This design was run with modified .lib files in place of the original ASAP7 PDK's. Gate delays, capacitances and power were changed (see the excerpt below), so these are not the results of the original ASAP7. The PDK's .lef, .gds and wire RC files are unchanged.

<file path="config.mk">
export PLATFORM = asap7
export DESIGN_NAME = sap_ram
export DESIGN_NICKNAME = d
export VERILOG_FILES = /design/src/rtl/sap_ram.sv
export SDC_FILE = /design/constraint.sdc
export NUM_CORES = 1
export LEC_CHECK = 0
export BUFFER_PORTS_ARGS = -buffer_cell BUFx2_ASAP7_75t_R
export CELL_PAD_IN_SITES_DETAIL_PLACEMENT = 1
export CELL_PAD_IN_SITES_GLOBAL_PLACEMENT = 1
export CORE_MARGIN = 1
export CORE_UTILIZATION = 41
export CORNER = TC
export DETAILED_ROUTE_END_ITERATION = 6
export PLACE_DENSITY_LB_ADDON = 0.1
export REMOVE_ABC_BUFFERS = 1
export SLEW_MARGIN = 20
export SYNTH_ARGS = -nofsm -noshare
export SYNTH_HDL_FRONTEND = slang
export SYNTH_SLANG_ARGS = --single-unit
export TC_NLDM_LIB_FILES = /design/modified/asap7sc7p5t_AO_RVT_TT_nldm_211120.lib /design/modified/asap7sc7p5t_INVBUF_RVT_TT_nldm_220122.lib /design/modified/asap7sc7p5t_OA_RVT_TT_nldm_211120.lib /design/modified/asap7sc7p5t_SIMPLE_RVT_TT_nldm_211120.lib /design/modified/asap7sc7p5t_SEQ_RVT_TT_nldm_220123.lib
</file>
<file path="constraint.sdc">
# times in ps, capacitances in fF
create_clock -name CLK -period 830 [get_ports CLK]
set_input_delay 41.5 -clock CLK [delete_from_list [all_inputs] [get_ports CLK]]
set_output_delay 41.5 -clock CLK [all_outputs]
set_load 2 [all_outputs]
</file>
<file path="src/rtl/sap_ram.sv">
`default_nettype none
// ============================================================================
// Module      : sap_ram
// Description : SAP-1 16 x 8 program/data RAM. The run-mode read port feeds
//               the W-bus and is isolated by driving zero. A front-panel
//               programming path debounces the write pushbutton and commits
//               switch data to memory. CLR zeroes all 16 words with a
//               one-word-per-cycle sweep.
// Ports       : CLK, CLR           clock, synchronous active-high clear
//               ram_address, CE_bar  run-mode read address / output enable
//               ram_output         registered read data (0 when disabled)
//               prog_mode, prog_address, prog_data, prog_write  panel inputs
//               prog_readback      registered mem[prog_address]
//               busy, write_done   status outputs
// Revision    : 1.0  initial release
// ============================================================================
module sap_ram #(
    parameter int DEBOUNCE_CYCLES = 4
) (
    input  logic       CLK,
    input  logic       CLR,
    input  logic [3:0] ram_address,
    input  logic       CE_bar,
    output logic [7:0] ram_output,
    input  logic       prog_mode,
    input  logic [3:0] prog_address,
    input  logic [7:0] prog_data,
    input  logic       prog_write,
    output logic [7:0] prog_readback,
    output logic       busy,
    output logic       write_done
);

    typedef enum logic [2:0] {
        S_CLEAR        = 3'd0,
        S_IDLE         = 3'd1,
        S_ARMED        = 3'd2,
        S_WRITE        = 3'd3,
        S_WAIT_RELEASE = 3'd4
    } state_t;

    localparam logic [4:0] c_deb_target = 5'(DEBOUNCE_CYCLES);

    state_t      r_state;
    state_t      w_state_next;
    logic [3:0]  r_sweep;
    logic [3:0]  w_sweep_next;
    logic [3:0]  r_deb;
    logic [3:0]  w_deb_next;
    logic [4:0]  w_deb_inc;
    logic        w_mem_we;
    logic [3:0]  w_mem_waddr;
    logic [7:0]  w_mem_wdata;
    logic        w_commit;
    logic [7:0]  r_mem [16];

    // One extra bit so the compare against the target never wraps.
    assign w_deb_inc = {1'b0, r_deb} + 5'd1;

    assign busy = (r_state == S_CLEAR) || (r_state == S_ARMED) || (r_state == S_WRITE);

    always_comb begin
        w_state_next = r_state;
        w_sweep_next = r_sweep;
        w_deb_next   = r_deb;
        w_mem_we     = 1'b0;
        w_mem_waddr  = prog_address;
        w_mem_wdata  = prog_data;
        w_commit     = 1'b0;
        case (r_state)
            S_CLEAR: begin
                // Sweep ignores the panel entirely.
                w_mem_we     = 1'b1;
                w_mem_waddr  = r_sweep;
                w_mem_wdata  = 8'h00;
                w_sweep_next = r_sweep + 4'd1;
                if (r_sweep == 4'hF) begin
                    w_state_next = S_IDLE;
                end
            end
            S_IDLE: begin
                if (prog_mode && prog_write) begin
                    w_state_next = S_ARMED;
                    w_deb_next   = 4'd1;
                end
            end
            S_ARMED: begin
                if (!prog_write || !prog_mode) begin
                    w_state_next = S_IDLE;
                end else if (w_deb_inc == c_deb_target) begin
                    w_state_next = S_WRITE;
                end else begin
                    w_deb_next = w_deb_inc[3:0];
                end
            end
            S_WRITE: begin
                // Committed regardless of prog_mode; only CLR can abort.
                w_mem_we     = 1'b1;
                w_commit     = 1'b1;
                w_state_next = S_WAIT_RELEASE;
            end
            S_WAIT_RELEASE: begin
                if (!prog_write) begin
                    w_state_next = S_IDLE;
                end
            end
            default: begin
                w_state_next = S_CLEAR;
            end
        endcase
    end

    always_ff @(posedge CLK) begin
        if (CLR) begin
            r_state       <= S_CLEAR;
            r_sweep       <= 4'd0;
            r_deb         <= 4'd0;
            ram_output    <= 8'h00;
            prog_readback <= 8'h00;
            write_done    <= 1'b0;
        end else begin
            r_state    <= w_state_next;
            r_sweep    <= w_sweep_next;
            r_deb      <= w_deb_next;
            write_done <= w_commit;
            if (r_state == S_CLEAR) begin
                ram_output    <= 8'h00;
                prog_readback <= 8'h00;
            end else begin
                // Nonblocking reads give read-before-write on a shared edge.
                ram_output    <= (!prog_mode && !CE_bar) ? r_mem[ram_address] : 8'h00;
                prog_readback <= r_mem[prog_address];
            end
        end
    end

    // Storage has no reset of its own; the CLEAR sweep zeroes it.
    always_ff @(posedge CLK) begin
        if (!CLR && w_mem_we) begin
            r_mem[w_mem_waddr] <= w_mem_wdata;
        end
    end

endmodule
`default_nettype wire

</file>
<file path="asap7_excerpts/config.mk">
# From asap7/config.mk (excerpt)
# The design's config.mk overrides what is set with ?=.
export DONT_USE_CELLS          = *x1p*_ASAP7* *xp*_ASAP7*
export DONT_USE_CELLS          += SDF* ICG*
export IO_PLACER_H             ?= M4
export IO_PLACER_V             ?= M5
export PLACE_DENSITY ?= 0.60
export MIN_ROUTING_LAYER       ?= M2
export MIN_CLK_ROUTING_LAYER   ?= M4
export MAX_ROUTING_LAYER       ?= M7
</file>
<file path="asap7_excerpts/tech.lef">
# From asap7/lef/asap7_tech_1x_201209.lef (excerpt)
LAYER M2
  TYPE ROUTING ;
  DIRECTION HORIZONTAL ;
  WIDTH 0.018 ;
  PITCH 0.045 0.036 ;
END M2
LAYER M3
  TYPE ROUTING ;
  DIRECTION VERTICAL ;
  PITCH 0.036 ;
  WIDTH 0.018 ;
END M3
LAYER M4
  TYPE ROUTING ;
  DIRECTION HORIZONTAL ;
  PITCH 0.048 ;
  WIDTH 0.024 ;
END M4
LAYER M5
  TYPE ROUTING ;
  DIRECTION VERTICAL ;
  PITCH 0.048 ;
  WIDTH 0.024 ;
END M5
LAYER M6
  TYPE ROUTING ;
  DIRECTION HORIZONTAL ;
  PITCH 0.064 ;
  WIDTH 0.032 ;
END M6
LAYER M7
  TYPE ROUTING ;
  DIRECTION VERTICAL ;
  PITCH 0.064 ;
  WIDTH 0.032 ;
  TYPE ROUTING ;
  DIRECTION VERTICAL ;
END M7
# From asap7/lef/asap7sc7p5t_28_R_1x_220121a.lef (excerpt)
SITE asap7sc7p5t
  CLASS CORE ;
  SIZE 0.054 BY 0.270 ;
END asap7sc7p5t
</file>
<file path="asap7_excerpts/setRC.tcl">
# From asap7/setRC.tcl (excerpt)
# Resistance in kohm and capacitance in fF, per um of wire. Final timing uses extracted values instead.
set_layer_rc -layer M2 -resistance 4.62311E-02 -capacitance 1.84542E-01
set_layer_rc -layer M3 -resistance 3.63251E-02 -capacitance 1.53955E-01
set_layer_rc -layer M4 -resistance 2.03083E-02 -capacitance 1.89434E-01
set_layer_rc -layer M5 -resistance 1.93005E-02 -capacitance 1.71593E-01
set_layer_rc -layer M6 -resistance 1.18619E-02 -capacitance 1.76146E-01
set_layer_rc -layer M7 -resistance 1.25311E-02 -capacitance 1.47030E-01
set_wire_rc -signal -resistance 3.23151E-02 -capacitance 1.73323E-01
set_wire_rc -clock -resistance 5.13971E-02 -capacitance 1.44549E-01
</file>
<file path="asap7_excerpts/modified/cells.lib">
/* Modified .lib (not the original ASAP7 values) */
/* Excerpt of the modified library that the flow read. Cells: for some kinds of gate, the type with
   the most total area after synthesis of the first run. Some cells of the worst setup path after
   layout of the first run are included. Some of that path's arcs have their delay table, with only
   the index points near the path's slews and loads. The other tables are samples, cut to their
   first index points. All files have the units and conditions of the first. Other cells, attributes
   and tables are omitted. */
/* /design/modified/asap7sc7p5t_AO_RVT_TT_nldm_211120.lib (modified) */
library (asap7sc7p5t_AO_RVT_TT_nldm_211120) {
  delay_model : table_lookup;
  capacitive_load_unit (1,ff);
  leakage_power_unit : "1pW";
  time_unit : "1ps";
  voltage_unit : "1V";
  nom_voltage : 0.7;
  lu_table_template (delay_template_7x7_x1) {
    variable_1 : input_net_transition;
    variable_2 : total_output_net_capacitance;
  }
  cell (AO21x2_ASAP7_75t_R) {
    area : 0.10206;
    pin (Y) {
      direction : output;
      function : "(A1 * A2) + (B)";
      max_capacitance : 92.16;
      timing () {
        related_pin : "A2";
        timing_sense : positive_unate;
        timing_type : combinational;
        cell_fall (delay_template_7x7_x1) {
          index_1 ("40, 80, 160");
          index_2 ("1.44, 2.88");
          values ( \
            "32.5931, 35.9021", \
            "40.8941, 44.4376", \
            "52.464, 56.2581" \
          );
        }
      }
    }
    pin (A1) {
      direction : input;
      capacitance : 0.539649;
      rise_capacitance : 0.539649;
      fall_capacitance : 0.532303;
    }
    pin (A2) {
      direction : input;
      capacitance : 0.554646;
      rise_capacitance : 0.554646;
      fall_capacitance : 0.554256;
    }
    pin (B) {
      direction : input;
      capacitance : 0.555273;
      rise_capacitance : 0.54825;
      fall_capacitance : 0.555273;
    }
  }
  cell (AOI21x1_ASAP7_75t_R) {
    area : 0.11664;
    leakage_power () {
      value : 126.959;
    }
    pin (Y) {
      direction : output;
      function : "(!A1 * !B) + (!A2 * !B)";
      max_capacitance : 23.04;
    }
    pin (A1) {
      direction : input;
      capacitance : 1.07914;
      rise_capacitance : 1.06587;
      fall_capacitance : 1.07914;
    }
    pin (A2) {
      direction : input;
      capacitance : 0.93439;
      rise_capacitance : 0.93439;
      fall_capacitance : 0.933591;
    }
    pin (B) {
      direction : input;
      capacitance : 1.10034;
      rise_capacitance : 1.10034;
      fall_capacitance : 1.09843;
    }
  }
}
/* /design/modified/asap7sc7p5t_INVBUF_RVT_TT_nldm_220122.lib (modified) */
library (asap7sc7p5t_INVBUF_RVT_TT_nldm_211120) {
  lu_table_template (delay_template_7x7_x1) {
    variable_1 : input_net_transition;
    variable_2 : total_output_net_capacitance;
  }
  cell (BUFx2_ASAP7_75t_R) {
    area : 0.0729;
    leakage_power () {
      value : 218.282;
    }
    pin (Y) {
      direction : output;
      function : "A";
      max_capacitance : 92.16;
    }
    pin (A) {
      direction : input;
      capacitance : 0.683877;
      rise_capacitance : 0.683877;
      fall_capacitance : 0.683814;
    }
  }
  cell (BUFx3_ASAP7_75t_R) {
    area : 0.08748;
    pin (Y) {
      direction : output;
      function : "A";
      max_capacitance : 92.16;
      timing () {
        related_pin : "A";
        timing_sense : positive_unate;
        timing_type : combinational;
        cell_rise (delay_template_7x7_x1) {
          index_1 ("40, 80, 160, 320");
          index_2 ("46.08, 92.16");
          values ( \
            "92.8532, 158.71", \
            "100.773, 166.683", \
            "111.442, 177.627", \
            "125.129, 191.037" \
          );
        }
      }
    }
    pin (A) {
      direction : input;
      capacitance : 0.805875;
      rise_capacitance : 0.805875;
      fall_capacitance : 0.805844;
    }
  }
  cell (INVx1_ASAP7_75t_R) {
    area : 0.04374;
    leakage_power () {
      value : 54.2283;
    }
    pin (Y) {
      direction : output;
      function : "!A";
      max_capacitance : 46.08;
      timing () {
        related_pin : "A";
        timing_sense : negative_unate;
        timing_type : combinational;
        cell_rise (delay_template_7x7_x1) {
          index_1 ("5, 10");
          index_2 ("0.72, 1.44");
          values ( \
            "6.14736, 8.75871", \
            "7.74243, 10.3382" \
          );
        }
      }
    }
    pin (A) {
      direction : input;
      capacitance : 0.843102;
      rise_capacitance : 0.843102;
      fall_capacitance : 0.84272;
    }
  }
}
/* /design/modified/asap7sc7p5t_OA_RVT_TT_nldm_211120.lib (modified) */
library (asap7sc7p5t_OA_RVT_TT_nldm_211120) {
  lu_table_template (delay_template_7x7_x1) {
    variable_1 : input_net_transition;
    variable_2 : total_output_net_capacitance;
  }
  power_lut_template (power_template_7x7_x1) {
    variable_1 : input_transition_time;
    variable_2 : total_output_net_capacitance;
  }
  cell (OA211x2_ASAP7_75t_R) {
    area : 0.11664;
    leakage_power () {
      value : 272.527;
    }
    pin (Y) {
      direction : output;
      function : "(A1 * B * C) + (A2 * B * C)";
      max_capacitance : 92.16;
      internal_power () {
        related_pin : "C";
        when : "(!A1 * A2 * B)";
        rise_power (power_template_7x7_x1) {
          index_1 ("5, 10");
          index_2 ("1.44, 2.88");
          values ( \
            "0.175153, 0.180906", \
            "0.173318, 0.179201" \
          );
        }
      }
    }
    pin (A1) {
      direction : input;
      capacitance : 0.536901;
      rise_capacitance : 0.531435;
      fall_capacitance : 0.536901;
    }
    pin (A2) {
      direction : input;
      capacitance : 0.568599;
      rise_capacitance : 0.568316;
      fall_capacitance : 0.568599;
    }
    pin (B) {
      direction : input;
      capacitance : 0.433193;
      rise_capacitance : 0.433193;
      fall_capacitance : 0.426304;
    }
    pin (C) {
      direction : input;
      capacitance : 0.444899;
      rise_capacitance : 0.444899;
      fall_capacitance : 0.435442;
    }
  }
  cell (OA21x2_ASAP7_75t_R) {
    area : 0.10206;
    pin (Y) {
      direction : output;
      function : "(A1 * B) + (A2 * B)";
      max_capacitance : 92.16;
      timing () {
        related_pin : "A2";
        timing_sense : positive_unate;
        timing_type : combinational;
        cell_rise (delay_template_7x7_x1) {
          index_1 ("10, 20");
          index_2 ("23.04, 46.08, 92.16");
          values ( \
            "78.0654, 131.475, 238.136", \
            "81.7776, 135.185, 241.837" \
          );
        }
      }
    }
    pin (A1) {
      direction : input;
      capacitance : 0.610152;
      rise_capacitance : 0.601859;
      fall_capacitance : 0.610152;
    }
    pin (A2) {
      direction : input;
      capacitance : 0.64338;
      rise_capacitance : 0.642316;
      fall_capacitance : 0.64338;
    }
    pin (B) {
      direction : input;
      capacitance : 0.629919;
      rise_capacitance : 0.629919;
      fall_capacitance : 0.621622;
    }
  }
}
/* /design/modified/asap7sc7p5t_SIMPLE_RVT_TT_nldm_211120.lib (modified) */
library (asap7sc7p5t_SIMPLE_RVT_TT_nldm_211120) {
  lu_table_template (delay_template_7x7_x1) {
    variable_1 : input_net_transition;
    variable_2 : total_output_net_capacitance;
  }
  power_lut_template (power_template_7x7_x1) {
    variable_1 : input_transition_time;
    variable_2 : total_output_net_capacitance;
  }
  cell (AND2x2_ASAP7_75t_R) {
    area : 0.08748;
    pin (Y) {
      direction : output;
      function : "(A * B)";
      max_capacitance : 92.16;
      timing () {
        related_pin : "B";
        timing_sense : positive_unate;
        timing_type : combinational;
        cell_rise (delay_template_7x7_x1) {
          index_1 ("160, 320");
          index_2 ("1.44, 2.88, 5.76");
          values ( \
            "35.3807, 38.4697, 43.5667", \
            "43.8665, 47.386, 52.7344" \
          );
        }
      }
    }
    pin (A) {
      direction : input;
      capacitance : 0.454326;
      rise_capacitance : 0.454326;
      fall_capacitance : 0.441897;
    }
    pin (B) {
      direction : input;
      capacitance : 0.494743;
      rise_capacitance : 0.494463;
      fall_capacitance : 0.494743;
    }
  }
  cell (AND4x1_ASAP7_75t_R) {
    area : 0.10206;
    leakage_power () {
      value : 123.451;
    }
    pin (Y) {
      direction : output;
      function : "(A * B * C * D)";
      max_capacitance : 46.08;
    }
    pin (A) {
      direction : input;
      capacitance : 0.558943;
      rise_capacitance : 0.557855;
      fall_capacitance : 0.558943;
    }
    pin (B) {
      direction : input;
      capacitance : 0.51937;
      rise_capacitance : 0.51937;
      fall_capacitance : 0.508699;
    }
    pin (C) {
      direction : input;
      capacitance : 0.516346;
      rise_capacitance : 0.516346;
      fall_capacitance : 0.503925;
    }
    pin (D) {
      direction : input;
      capacitance : 0.533712;
      rise_capacitance : 0.533712;
      fall_capacitance : 0.521514;
    }
  }
  cell (NAND2x1_ASAP7_75t_R) {
    area : 0.08748;
    leakage_power () {
      value : 179.734;
    }
    pin (Y) {
      direction : output;
      function : "(!A) + (!B)";
      max_capacitance : 46.08;
      internal_power () {
        related_pin : "B";
        rise_power (power_template_7x7_x1) {
          index_1 ("5, 10");
          index_2 ("0.72, 1.44, 2.88");
          values ( \
            "0.182261, 0.189512, 0.195384", \
            "0.175091, 0.180771, 0.187342" \
          );
        }
      }
    }
    pin (A) {
      direction : input;
      capacitance : 1.26743;
      rise_capacitance : 1.26743;
      fall_capacitance : 1.22108;
    }
    pin (B) {
      direction : input;
      capacitance : 1.26762;
      rise_capacitance : 1.26572;
      fall_capacitance : 1.26762;
    }
  }
  cell (NAND2x2_ASAP7_75t_R) {
    area : 0.1458;
    pin (Y) {
      direction : output;
      function : "(!A) + (!B)";
      max_capacitance : 92.16;
      timing () {
        related_pin : "B";
        timing_sense : negative_unate;
        timing_type : combinational;
        cell_fall (delay_template_7x7_x1) {
          index_1 ("80, 160, 320");
          index_2 ("5.76, 11.52");
          values ( \
            "23.8033, 34.2251", \
            "30.5773, 44.7341", \
            "37.9126, 57.3843" \
          );
        }
      }
    }
    pin (A) {
      direction : input;
      capacitance : 2.46022;
      rise_capacitance : 2.46022;
      fall_capacitance : 2.36485;
    }
    pin (B) {
      direction : input;
      capacitance : 2.61059;
      rise_capacitance : 2.60882;
      fall_capacitance : 2.61059;
    }
  }
  cell (NOR2x1_ASAP7_75t_R) {
    area : 0.08748;
    leakage_power () {
      value : 102.578;
    }
    pin (Y) {
      direction : output;
      function : "(!A * !B)";
      max_capacitance : 46.08;
      timing () {
        related_pin : "A";
        timing_sense : negative_unate;
        timing_type : combinational;
        cell_rise (delay_template_7x7_x1) {
          index_1 ("5, 10, 20");
          index_2 ("0.72, 1.44, 2.88");
          values ( \
            "8.07165, 10.5117, 15.3186", \
            "9.37932, 11.8386, 16.6705", \
            "11.4555, 14.1921, 19.0499" \
          );
        }
      }
    }
    pin (A) {
      direction : input;
      capacitance : 1.37186;
      rise_capacitance : 1.32033;
      fall_capacitance : 1.37186;
    }
    pin (B) {
      direction : input;
      capacitance : 1.39354;
      rise_capacitance : 1.39354;
      fall_capacitance : 1.39015;
    }
  }
  cell (OR3x1_ASAP7_75t_R) {
    area : 0.08748;
    leakage_power () {
      value : 180.779;
    }
    pin (Y) {
      direction : output;
      function : "(A) + (B) + (C)";
      max_capacitance : 46.08;
      timing () {
        related_pin : "A";
        timing_sense : positive_unate;
        timing_type : combinational;
        cell_rise (delay_template_7x7_x1) {
          index_1 ("5, 10");
          index_2 ("0.72, 1.44");
          values ( \
            "13.9699, 17.1832", \
            "15.7294, 18.9366" \
          );
        }
      }
    }
    pin (A) {
      direction : input;
      capacitance : 0.727556;
      rise_capacitance : 0.727556;
      fall_capacitance : 0.724977;
    }
    pin (B) {
      direction : input;
      capacitance : 0.680266;
      rise_capacitance : 0.666344;
      fall_capacitance : 0.680266;
    }
    pin (C) {
      direction : input;
      capacitance : 0.680618;
      rise_capacitance : 0.665397;
      fall_capacitance : 0.680618;
    }
  }
  cell (XNOR2x2_ASAP7_75t_R) {
    area : 0.16038;
    leakage_power () {
      value : 331.152;
    }
    pin (Y) {
      direction : output;
      function : "(A * B) + (!A * !B)";
      max_capacitance : 92.16;
      timing () {
        related_pin : "A";
        timing_sense : positive_unate;
        timing_type : combinational;
        when : "B";
        cell_rise (delay_template_7x7_x1) {
          index_1 ("5, 10");
          index_2 ("1.44, 2.88, 5.76");
          values ( \
            "28.1536, 32.9049, 41.0644", \
            "29.638, 34.3887, 42.5498" \
          );
        }
      }
    }
    pin (A) {
      direction : input;
      capacitance : 1.31308;
      rise_capacitance : 1.30733;
      fall_capacitance : 1.31308;
    }
    pin (B) {
      direction : input;
      capacitance : 1.26947;
      rise_capacitance : 1.26947;
      fall_capacitance : 1.12829;
    }
  }
}
/* /design/modified/asap7sc7p5t_SEQ_RVT_TT_nldm_220123.lib (modified) */
library (asap7sc7p5t_SEQ_RVT_TT_nldm_220123) {
  lu_table_template (delay_template_7x7) {
    variable_1 : input_net_transition;
    variable_2 : total_output_net_capacitance;
  }
  power_lut_template (passive_power_template_7x1) {
    variable_1 : input_transition_time;
  }
  cell (DFFHQNx1_ASAP7_75t_R) {
    area : 0.2916;
    leakage_power () {
      value : 271.09;
    }
    pin (QN) {
      direction : output;
      function : "IQN";
      max_capacitance : 46.08;
      timing () {
        related_pin : "CLK";
        timing_sense : non_unate;
        timing_type : rising_edge;
        cell_fall (delay_template_7x7) {
          index_1 ("20, 40");
          index_2 ("11.52, 23.04");
          values ( \
            "140.676, 196.012", \
            "148.861, 204.183" \
          );
        }
      }
    }
    pin (CLK) {
      direction : input;
      capacitance : 0.52221;
      rise_capacitance : 0.521914;
      fall_capacitance : 0.52221;
      internal_power () {
        when : "(!D * !QN)";
        fall_power (passive_power_template_7x1) {
          index_1 ("5, 10, 20");
          values ( \
            "0.906662, 0.90124, 0.891919" \
          );
        }
      }
    }
    pin (D) {
      direction : input;
      capacitance : 0.614704;
      rise_capacitance : 0.614704;
      fall_capacitance : 0.611277;
    }
    ff (IQN,IQNN) {
      clocked_on : "CLK";
      next_state : "!D";
    }
  }
}
</file>
The following results are with the modified .lib, not the original.
Cells and area after synthesis of the first run, for the excerpt's cell types
cells by type
  cell type                      count  total area (um2)
  DFFHQNx1                       156    45.490
  OA211x2                        138    16.096
  NAND2x1                        146    12.772
  AOI21x1                        67     7.815
  AND4x1                         69     7.042
  OR3x1                          71     6.211
  INVx1                          96     4.199
  AO21x2                         36     3.674
  BUFx2                          49     3.572
  NAND2x2                        13     1.895
  BUFx3                          20     1.750
  AND2x2                         10     0.875
  NOR2x1                         9      0.787
  OA21x2                         4      0.408
  XNOR2x2                        1      0.160
  types not in the excerpt (18)  160    17.321
  all cells                      1,045  130.068

Slew, load and delay along the final worst setup path of the first run
Extracted parasitics: loads include the wires, and delays are computed at the effective capacitance, not at the whole load.

launch
  path kind = flip-flop to flip-flop
  launch clock arrival = 103.9 ps

arc by arc
  cell type  pins     edges       wire delay to the input (ps)  slew at the input (ps)  load (fF)  arc delay (ps)  arrival at the output (ps)
  DFFHQNx1   CLK->QN  rise->fall  0.0                           20.8                    15.05      157.3           261.2
  NAND3x2    B->Y     fall->rise  0.9                           171.4                   23.38      90.3            352.4
  BUFx3      A->Y     rise->rise  4.2                           115.6                   51.53      102.7           459.3
  AND2x2     B->Y     rise->rise  3.5                           186.6                   1.41       36.7            499.5
  OA21x2     A2->Y    rise->rise  0.1                           13.0                    36.15      105.6           605.2
  NAND2x2    B->Y     rise->fall  5.1                           204.7                   10.59      44.8            655.0
  AO21x2     A2->Y    fall->fall  1.4                           65.1                    0.66       35.9            692.4

end of the path
  data arrival time = 692.4 ps
  required time = 925.5 ps
  path slack = 233.1 ps

The following results are with the modified .lib, not the original.
==> impl_metrics.json, run 1 <==
{
  "status": "complete, no violations",
  "clk_pin_slew_ps": 22,
  "hold_violations": 0,
  "core_um2": 312,
  "wl_per_cell_um": 3.17,
  "slowest_delay_ps": 157,
  "area_delta_synth_final_pct": 4.37,
  "numClockSinks": 156,
  "report.final.slew_viol_count": 0,
  "first_global_vias": 8875,
  "numCtsBuffers": 17,
  "cts_max_path_buffers": 2,
  "num_vias": 10138,
  "io_pins": 39,
  "cts_resized": 0,
  "cp-end-kind": "flop",
  "setup_violations": 0,
  "total_power_uw": 1000,
  "drt_iter0_markers": 304,
  "fill_cells": 2037,
  "skew_ps": 8.32,
  "rsz0062_at_grt": "no",
  "vias_per_cell": 8.53,
  "synthFlopType": "DFFHQNx1",
  "h-tree-depth": 4,
  "crit_fanout": 64,
  "cp_slowest_cell": "DFFHQNx1",
  "yosysTopAreaCell": "DFFHQNx1",
  "worst_setup_path_start_kind": "flop",
  "required_ps": 926,
  "cts_hold_buf": 22,
  "multi_input_area_um2": 72.1,
  "reg2reg_setup_slack_ps": 233,
  "drtAntennaViolNets": 0,
  "grt_usage_pct": 11.6,
  "worstPathArrival_ps": 692,
  "wl_m2_um": 1680,
  "synth_cell_types": 33,
  "powerDensity_nw_per_um2": 7390,
  "cts_tree": "done",
  "grt_pass1_wl_um": 5420,
  "cts-root-buf": "BUFx4",
  "avgSynthCellArea_um2": 0.124,
  "path_class": "flop to flop",
  "gp_congestion": 0.558,
  "placementRows": 65,
  "fin_tns_setup_ps": 0,
  "dr_wl_m4_um": 241,
  "tightestPinTransition_ps": 250,
  "cts_setup_buffers": 0,
  "hold_path.class": "primary input to flop",
  "yosysSeqAreaShare_pct": 35.0,
  "dr.pass1.iters": 4,
  "grt_start_max_net_pins": 72,
  "grt.overflow.total": 0,
  "die_x_um": 19.8,
  "ys_seq_elements": 156,
  "die_h_um": 19.8,
  "clkLatencyLatePin_ps": 105,
  "ir_drop_mv": 2.24,
  "port_buffers": 38,
  "diodes": 0,
  "min_period_ps": 597,
  "wl_um": 3770,
  "die_area_um2": 392,
  "dpl.hpwl_um": 2250,
  "seq_area_um2": 45.5,
  "async_reset_ff_share_pct": 0,
  "dr_wl_m3_um": 1790,
  "syn_area_um2": 130,
  "drive_gt1_share_pct": 31.1,
  "initial_core_util_pct": 41.7,
  "max_freq_mhz": 1680,
  "leakage_uw": 0.172,
  "fin_crit_sh_pct": 71.9,
  "nNetsFinal": 1066,
  "maxCapViolCount": 0,
  "synth_top_area_share_pct": 35.0,
  "final_util_pct": 43.5,
  "drc": 0,
  "ys_top_cells_by_area": "DFFHQNx1 35%, OA211x2 12%, NAND2x1 9.8%",
  "slew-limit-headroom_pct": 21.9,
  "highest_layer": "M5",
  "path_cells": "NAND3x2 -> BUFx3 -> AND2x2 -> OA21x2 -> NAND2x2 -> AO21x2",
  "synth_cells": 1045,
  "yosysWarnings": 1
}
[sequential cells by signal (all words and copies together), names as in the netlist]
signal	cells
prog_readback	8
write_done	1
r_deb	4
r_mem	128
ram_output	8
r_state	3
r_sweep	4
[layout make-up]
class,count,share of cell area [%]
Clock inverter,10,0.634
Sequential cell,156,33.5
Timing Repair Buffer,67,3.89
Inverter,96,3.09
Multi-Input combinational cell,707,53.1
Clock buffer,22,2.94
Tap cell,130,2.79
[per-layer routing]
| layer | up-vias | track usage [%] |
|---|---|---|
| M7 | - | 0 |
| M3 | 491 | 22.9 |
| M1 | 3748 | - |
| M6 | 0 | 0 |
| M2 | 5859 | 29.2 |
| M4 | 40 | 2.11 |
| M5 | 0 | 1.95 |
[critical path, delay by kind of cell (launching register included)]
family	cells	cell delay, ps
simple gates	3	172
buf+inv	1	103
compound gates	2	142
flops	1	157
[metrics by stage]
step / setup slack (ps) / cell area (µm²) / hold WS [ps] / std cells
CTS: 240 / 135 / 1.11 / 1185
finish: 233 / 136 / 6.36 / 1188
global placement: 250 / 129 / 70.8 / 1131
floorplan: 293 / 122 / 35.7 / 959
global route: 220 / 136 / 3.68 / 1188
detailed placement: 244 / 129 / 71.0 / 1131
[cells in the mapped netlist, types with 20 or more instances]
| cell | number |
|---|---|
| AND3x1 | 74 |
| AOI21x1 | 67 |
| BUFx3 | 20 |
| NAND2x1 | 146 |
| AO21x2 | 36 |
| AND4x1 | 69 |
| INVx1 | 96 |
| OA211x2 | 138 |
| BUFx2 | 49 |
| OR3x1 | 71 |
| DFFHQNx1 | 156 |
| AO21x1 | 29 |
[report_power, final]
group          internal, µW  switching (µW)
sequential              481            58.2
clock                   123             107
combinational           104             130
[cell usage in the layout (no fill, tap or decap), types with 2 or more instances in the layout]
master,Yosys,routed
OR2x2,7,7
NAND2x1,146,146
AO21x1,29,29
OA21x2,4,4
AO33x2,16,16
INVx3,0,5
OA211x2,138,138
OR4x1,4,4
OR3x1,71,71
AO21x2,36,36
AOI21x1,67,67
BUFx10,0,18
AOI22x1,2,2
AND3x1,74,74
AND4x1,69,69
BUFx3,20,2
NOR2x1,9,9
BUFx4,0,2
BUFx6f,7,4
DFFHQNx1,156,156
NOR3x1,2,2
INVx1,96,96
NAND2x2,13,13
BUFx2,49,62
OAI21x1,2,2
INVx5,0,4
AND2x2,10,10
[logic make-up after synthesis]
logic type,synth area share [%]
compound gates,26.1
xor+xnor,0.247
buf+inv,9.56
flops,35.0
simple gates,29.2
[worst paths after layout]
kind | startpoint | endpoint | depth (start not counted)
setup / recovery | r_state[0] | r_mem[14][5] | 6
setup reg to reg | r_state[0] | r_mem[14][5] | 6
hold reg to reg | r_mem[1][7] | r_mem[1][7] | 1
hold / removal | prog_data[0] | r_mem[9][0] | 5
(Power assumes the default switching activity.)
==> run 2, diff against run 1 <==
--- a/config.mk
+++ b/config.mk
@@ -5,6 +5,7 @@
 export SDC_FILE = /design/constraint.sdc
 export NUM_CORES = 1
 export LEC_CHECK = 0
+export ABC_AREA = 1
 export BUFFER_PORTS_ARGS = -buffer_cell BUFx2_ASAP7_75t_R
 export CELL_PAD_IN_SITES_DETAIL_PLACEMENT = 1
 export CELL_PAD_IN_SITES_GLOBAL_PLACEMENT = 1
==> constraint.sdc (replaced) <==
# times in ps, capacitances in fF
create_clock -name CLK -period 590 [get_ports CLK]
set_input_delay 29.5 -clock CLK [delete_from_list [all_inputs] [get_ports CLK]]
set_output_delay 29.5 -clock CLK [all_outputs]
set_load 2 [all_outputs]
The following results are with the modified .lib, not the original.
==> run 2 against run 1 <==
Register-to-register slack got worse by 130 ps. Sequential power grew 12%. Area after synthesis increased by 26%. Clock skew down 1.4 ps. Largest power group unchanged.
==> impl_metrics.json, run 2 <==
{
  "initial_core_util_pct": 41.7,
  "numClockSinks": 156,
  "dr_wl_m3_um": 2260,
  "synth_xor_area_share_pct": 0.195,
  "cts_setup_buffers": 0,
  "first_global_vias": 11132,
  "ys_seq_elements": 156,
  "place_area_um2": 162,
  "die_x_um": 22.0,
  "ys_top_cells_by_area": "DFFHQNx1 28%, AOI21x1 14%, NAND2x1 13%",
  "synth_cell_types": 28,
  "die_area_um2": 484,
  "syn_area_um2": 164,
  "grt_pass1_wl_um": 6630,
  "grt.overflow.total": 0,
  "powerDensity_nw_per_um2": 7100,
  "cts_tree": "done",
  "wl_per_cell_um": 2.93,
  "hold_violations": 0,
  "yosysWarnings": 1,
  "required_ps": 675,
  "fin_tns_setup_ps": 0,
  "fin_ws_ps": 105,
  "async_reset_ff_share_pct": 0,
  "slowest_delay_ps": 142,
  "synthFlopType": "DFFHQNx1",
  "synth-simple-area-share_pct": 31.7,
  "drc": 0,
  "worst_setup_path_start_kind": "flop",
  "diodes": 0,
  "worstPathArrival_ps": 571,
  "cts_resized": 0,
  "die_h_um": 22.0,
  "crit_fanout": 20,
  "design_area_um2": 170,
  "yosysTopAreaCell": "DFFHQNx1",
  "avgSynthCellArea_um2": 0.118,
  "clkLatencyLatePin_ps": 106,
  "maxCapViolCount": 0,
  "setup_violations": 0,
  "skew_ps": 6.89,
  "largest_register_ffs": 128,
  "synth_cells": 1389,
  "final_common_cell": "NAND2x1",
  "drtAntennaViolNets": 0,
  "tightestPinTransition_ps": 239,
  "vias_per_cell": 7.74,
  "gp_congestion": 0.564,
  "final_cell_mix": "236 x NAND2x1, 195 x AOI21x1, 165 x INVx1",
  "numCtsBuffers": 17,
  "grt_start_max_net_pins": 67,
  "drt_iter0_markers": 181,
  "synth-adder-area-share_pct": 0,
  "nNetsFinal": 1399,
  "port_buffers": 38,
  "max_freq_mhz": 2060,
  "path_cells": "NAND3x2 -> AOI21x1 -> NAND3x1 -> BUFx6f -> OAI21x1 -> NAND2x1",
  "synth_most_common_cell": "NAND2x1",
  "placementRows": 73,
  "synth_comb_area_leader": "simple AND/OR/NAND/NOR gates",
  "status": "complete, no violations",
  "cp-end-kind": "flop",
  "path_class": "flop to flop",
  "final_util_pct": 43.2,
  "synth-compound-area-share_pct": 28.4,
  "top_register": "r_mem",
  "min_period_ps": 485,
  "rsz0062_at_grt": "no",
  "yosysSeqAreaShare_pct": 27.7,
  "dr.pass1.iters": 4,
  "rr_worst_depth": 6,
  "cts_max_path_buffers": 2,
  "dr_wl_m4_um": 264,
  "pre_cts_slack_ps": 107,
  "fin_hold_ws_ps": 3.81,
  "slew-limit-headroom_pct": 25.3,
  "fin_crit_sh_pct": 82.3,
  "cts-root-buf": "BUFx4",
  "hold_path.class": "primary input to flop",
  "dpl.hpwl_um": 2680,
  "num_vias": 11883,
  "area_delta_synth_final_pct": 3.60,
  "reg_top3": "r_mem x128, prog_readback x8, ram_output x8",
  "h-tree-depth": 4,
  "leakage_uw": 0.198,
  "core_um2": 394,
  "hold_depth": 6,
  "cp_slowest_cell": "DFFHQNx1",
  "io_pins": 39,
  "synth_top_area_share_pct": 27.7,
  "cts_hold_buf": 27,
  "clk_pin_slew_ps": 18,
  "drive_gt1_share_pct": 11.7,
  "report.final.slew_viol_count": 0,
  "netlist_top_cells_count": "236 x NAND2x1, 195 x AOI21x1, 169 x INVx1",
  "wl_um": 4500,
  "ir_drop_mv": 2.28,
  "wl_m2_um": 1920,
  "highest_layer": "M5",
  "grt_usage_pct": 11.5
}
## run 2: report_power, final
group / switching, µW / total [µW] / internal (µW) / leakage, µW
Sequential: 26.5 / 602 / 575 / 0.0406
Combinational: 169 / 252 / 83.5 / 0.145
Clock: 139 / 352 / 213 / 0.0124
## run 2: metal layers
metal / GRT usage, % / up-vias
M1: - / 4489
M2: 27.3 / 6863
M3: 24.2 / 478
M4: 1.85 / 53
M5: 1.97 / 0
M6: 0 / 0
M7: 0 / -
## run 2: logic make-up after synthesis
group	count (synthesis)
AO/OA/AOI/OAI	433
XOR/XNOR	2
buffers and inverters	299
flip-flops	156
AND/OR/NAND/NOR	499
## run 2: final cells by class
class / count / area [µm²]
inverters: 177 / 7.96
multi-input cells: 934 / 99.0
flip-flops and latches: 156 / 45.5
clock buffers: 27 / 5.16
clock inverters: 3 / 0.219
well taps: 146 / 4.26
fillers: 2623 / 224
repair buffers: 92 / 8.05
## run 2: final timing paths
check	start	to	slack [ps]
hold / removal	ram_address[0]	ram_output[5]	4
setup / recovery	r_state[2]	r_mem[1][1]	105
hold reg to reg	r_mem[9][1]	r_mem[9][1]	83
setup reg to reg	r_state[2]	r_mem[1][1]	105
## run 2: worst max-delay path, delay by kind of cell (launching register included)
family	cells	cell delay, ps
compound gates	2	78
buf+inv	1	59
flops	1	142
simple gates	3	169
## run 2: metrics by stage
step / instances / power [µW]
finish: 1535 / 1210
global route: 1535 / 1230
CTS: 1532 / 1210
detailed placement: 1475 / 871
global placement: 1475 / 869
floorplan: 1267 / 809
==> run 3, diff against run 2 <==
--- a/config.mk
+++ b/config.mk
@@ -5,7 +5,7 @@
 export SDC_FILE = /design/constraint.sdc
 export NUM_CORES = 1
 export LEC_CHECK = 0
-export ABC_AREA = 1
+export ABC_AREA = 0
 export BUFFER_PORTS_ARGS = -buffer_cell BUFx2_ASAP7_75t_R
 export CELL_PAD_IN_SITES_DETAIL_PLACEMENT = 1
 export CELL_PAD_IN_SITES_GLOBAL_PLACEMENT = 1
==> constraint.sdc (replaced) <==
# times in ps, capacitances in fF
create_clock -name CLK -period 460 [get_ports CLK]
set_input_delay 23 -clock CLK [delete_from_list [all_inputs] [get_ports CLK]]
set_output_delay 23 -clock CLK [all_outputs]
set_load 2 [all_outputs]
The following results are with the modified .lib, not the original.
==> run 3 against run 2 <==
Utilization increased by 1.5 points. Largest cell class unchanged. Die area is 19% lower. Worst hold slack improved by 1.6 ps.
==> impl_metrics.json, run 3 (synthesis results as in run 1) <==
{
  "cts-root-buf": "BUFx4",
  "highest_layer": "M5",
  "clk_pin_slew_ps": 18,
  "drt_iter0_markers": 307,
  "cts_tree": "done",
  "hold_path.class": "primary input to flop",
  "ir_drop_mv": 3.78,
  "place_area_um2": 131,
  "fin_crit_sh_pct": 88.6,
  "rsz0062_at_grt": "no",
  "setup_violations": 0,
  "drive_gt1_share_pct": 33.4,
  "hold_violations": 0,
  "required_ps": 545,
  "final_cell_mix": "156 x DFFHQNx1, 146 x NAND2x1, 138 x OA211x2",
  "top_register": "r_mem",
  "hold_depth": 5,
  "grt_usage_pct": 12.1,
  "dr_wl_m3_um": 1900,
  "cts_max_path_buffers": 2,
  "status": "complete, no violations",
  "wl_m2_um": 1700,
  "h-tree-depth": 4,
  "timing.rr.start": "r_state[1]",
  "fin_tns_setup_ps": 0,
  "cp_slowest_cell": "DFFHQNx1",
  "nNetsFinal": 1105,
  "maxCapViolCount": 0,
  "cts_setup_buffers": 0,
  "min_period_ps": 408,
  "crit_fanout": 29,
  "reg2reg_setup_slack_ps": 52,
  "report.final.slew_viol_count": 0,
  "skew_ps": 7.39,
  "cp-end-kind": "flop",
  "min_from": "prog_mode",
  "die_x_um": 19.8,
  "diodes": 0,
  "drtAntennaViolNets": 0,
  "slowest_delay_ps": 98,
  "final_common_cell": "DFFHQNx1",
  "slew-limit-headroom_pct": 34.9,
  "cp_num_buf_inv": 1,
  "port_buffers": 38,
  "dr.pass1.iters": 4,
  "placed_cells": 1152,
  "worst_setup_path_start_kind": "flop",
  "num_vias": 10441,
  "wl_um": 3950,
  "initial_core_util_pct": 41.7,
  "placementRows": 65,
  "leakage_uw": 0.182,
  "grt_pass1_wl_um": 5630,
  "reg_top3": "r_mem x128, prog_readback x8, ram_output x8",
  "rr_worst_depth": 6,
  "max_freq_mhz": 2450,
  "cts_resized": 0,
  "final_util_pct": 44.7,
  "die_area_um2": 392,
  "gp_congestion": 0.565,
  "r2r_end": "r_mem[0][4]",
  "path_delay_family": "simple AND/OR/NAND/NOR gates",
  "path_depth": 6,
  "clkLatencyLatePin_ps": 105,
  "final_cell_count_no_fill": 1225,
  "dpl.hpwl_um": 2440,
  "path_class": "flop to flop",
  "first_global_vias": 9144,
  "wl_per_cell_um": 3.22,
  "grt_start_max_net_pins": 45,
  "drc": 0,
  "powerDensity_nw_per_um2": 13300,
  "grt.overflow.total": 0,
  "core_um2": 312,
  "fill_cells": 2000,
  "numCtsBuffers": 17,
  "whs_endpoint": "r_deb[3]",
  "design_area_um2": 139,
  "path_cells": "NAND3x2 -> OR2x2 -> AND4x1 -> AND4x1 -> BUFx2 -> AO21x1",
  "crit_path_frequent_cell": "AND4x1",
  "io_pins": 39,
  "cts_hold_buf": 43,
  "numClockSinks": 156,
  "vias_per_cell": 8.52,
  "dr_wl_m4_um": 295,
  "worstPathArrival_ps": 492,
  "die_h_um": 19.8,
  "area_delta_synth_final_pct": 7.19,
  "tightestPinTransition_ps": 208,
  "largest_register_ffs": 128
}
run 3: cell type report:
class,count,area [µm²],share of cell area [%]
repair buffers,106,8.51,6.11
inverters,96,4.20,3.01
flip-flops and latches,156,45.5,32.6
clock inverters,3,0.219,0.157
multi-input cells,707,72.1,51.7
well taps,130,3.79,2.72
clock buffers,27,5.06,3.63
run 3: worst max-delay path by stage:
stage	from	slack (ps)	endpoint
final	r_state[1]	52	r_mem[0][4]
after global routing	r_state[0]	45	r_mem[0][5]
after CTS	r_state[0]	57	r_mem[0][0]
after detailed placement	r_state[0]	61	r_mem[14][6]
after global placement	r_state[0]	67	r_mem[14][6]
after floorplan	r_state[0]	-77	r_mem[11][0]
run 3: power by group:
group	switching, µW	internal, µW
sequential	105	870
clock	172	267
combinational	242	195
run 3: metal layers:
metal / vias to the layer above / GRT usage, %
M7: - / 0
M1: 3824 / -
M2: 6021 / 30.4
M6: 0 / 0
M5: 0 / 1.92
M3: 557 / 24.1
M4: 39 / 2.47
run 3: through the flow:
stage,hold WS (ps),setup slack [ps],power (µW)
6_report,5.37,52.5,1850
5_1_grt,1.77,44.8,1890
4_1_cts,0.587,57.1,1850
3_5_place_dp,51.5,60.8,1430
3_3_place_gp,52.1,66.5,1420
2_1_floorplan,17.2,-77.4,1310
run 3: worst reg2reg max path, stage by stage (launching register included):
cell      delay, ps
DFFHQNx1         98
NAND3x2          67
OR2x2            60
AND4x1           91
AND4x1           40
BUFx2            20
AO21x1           14
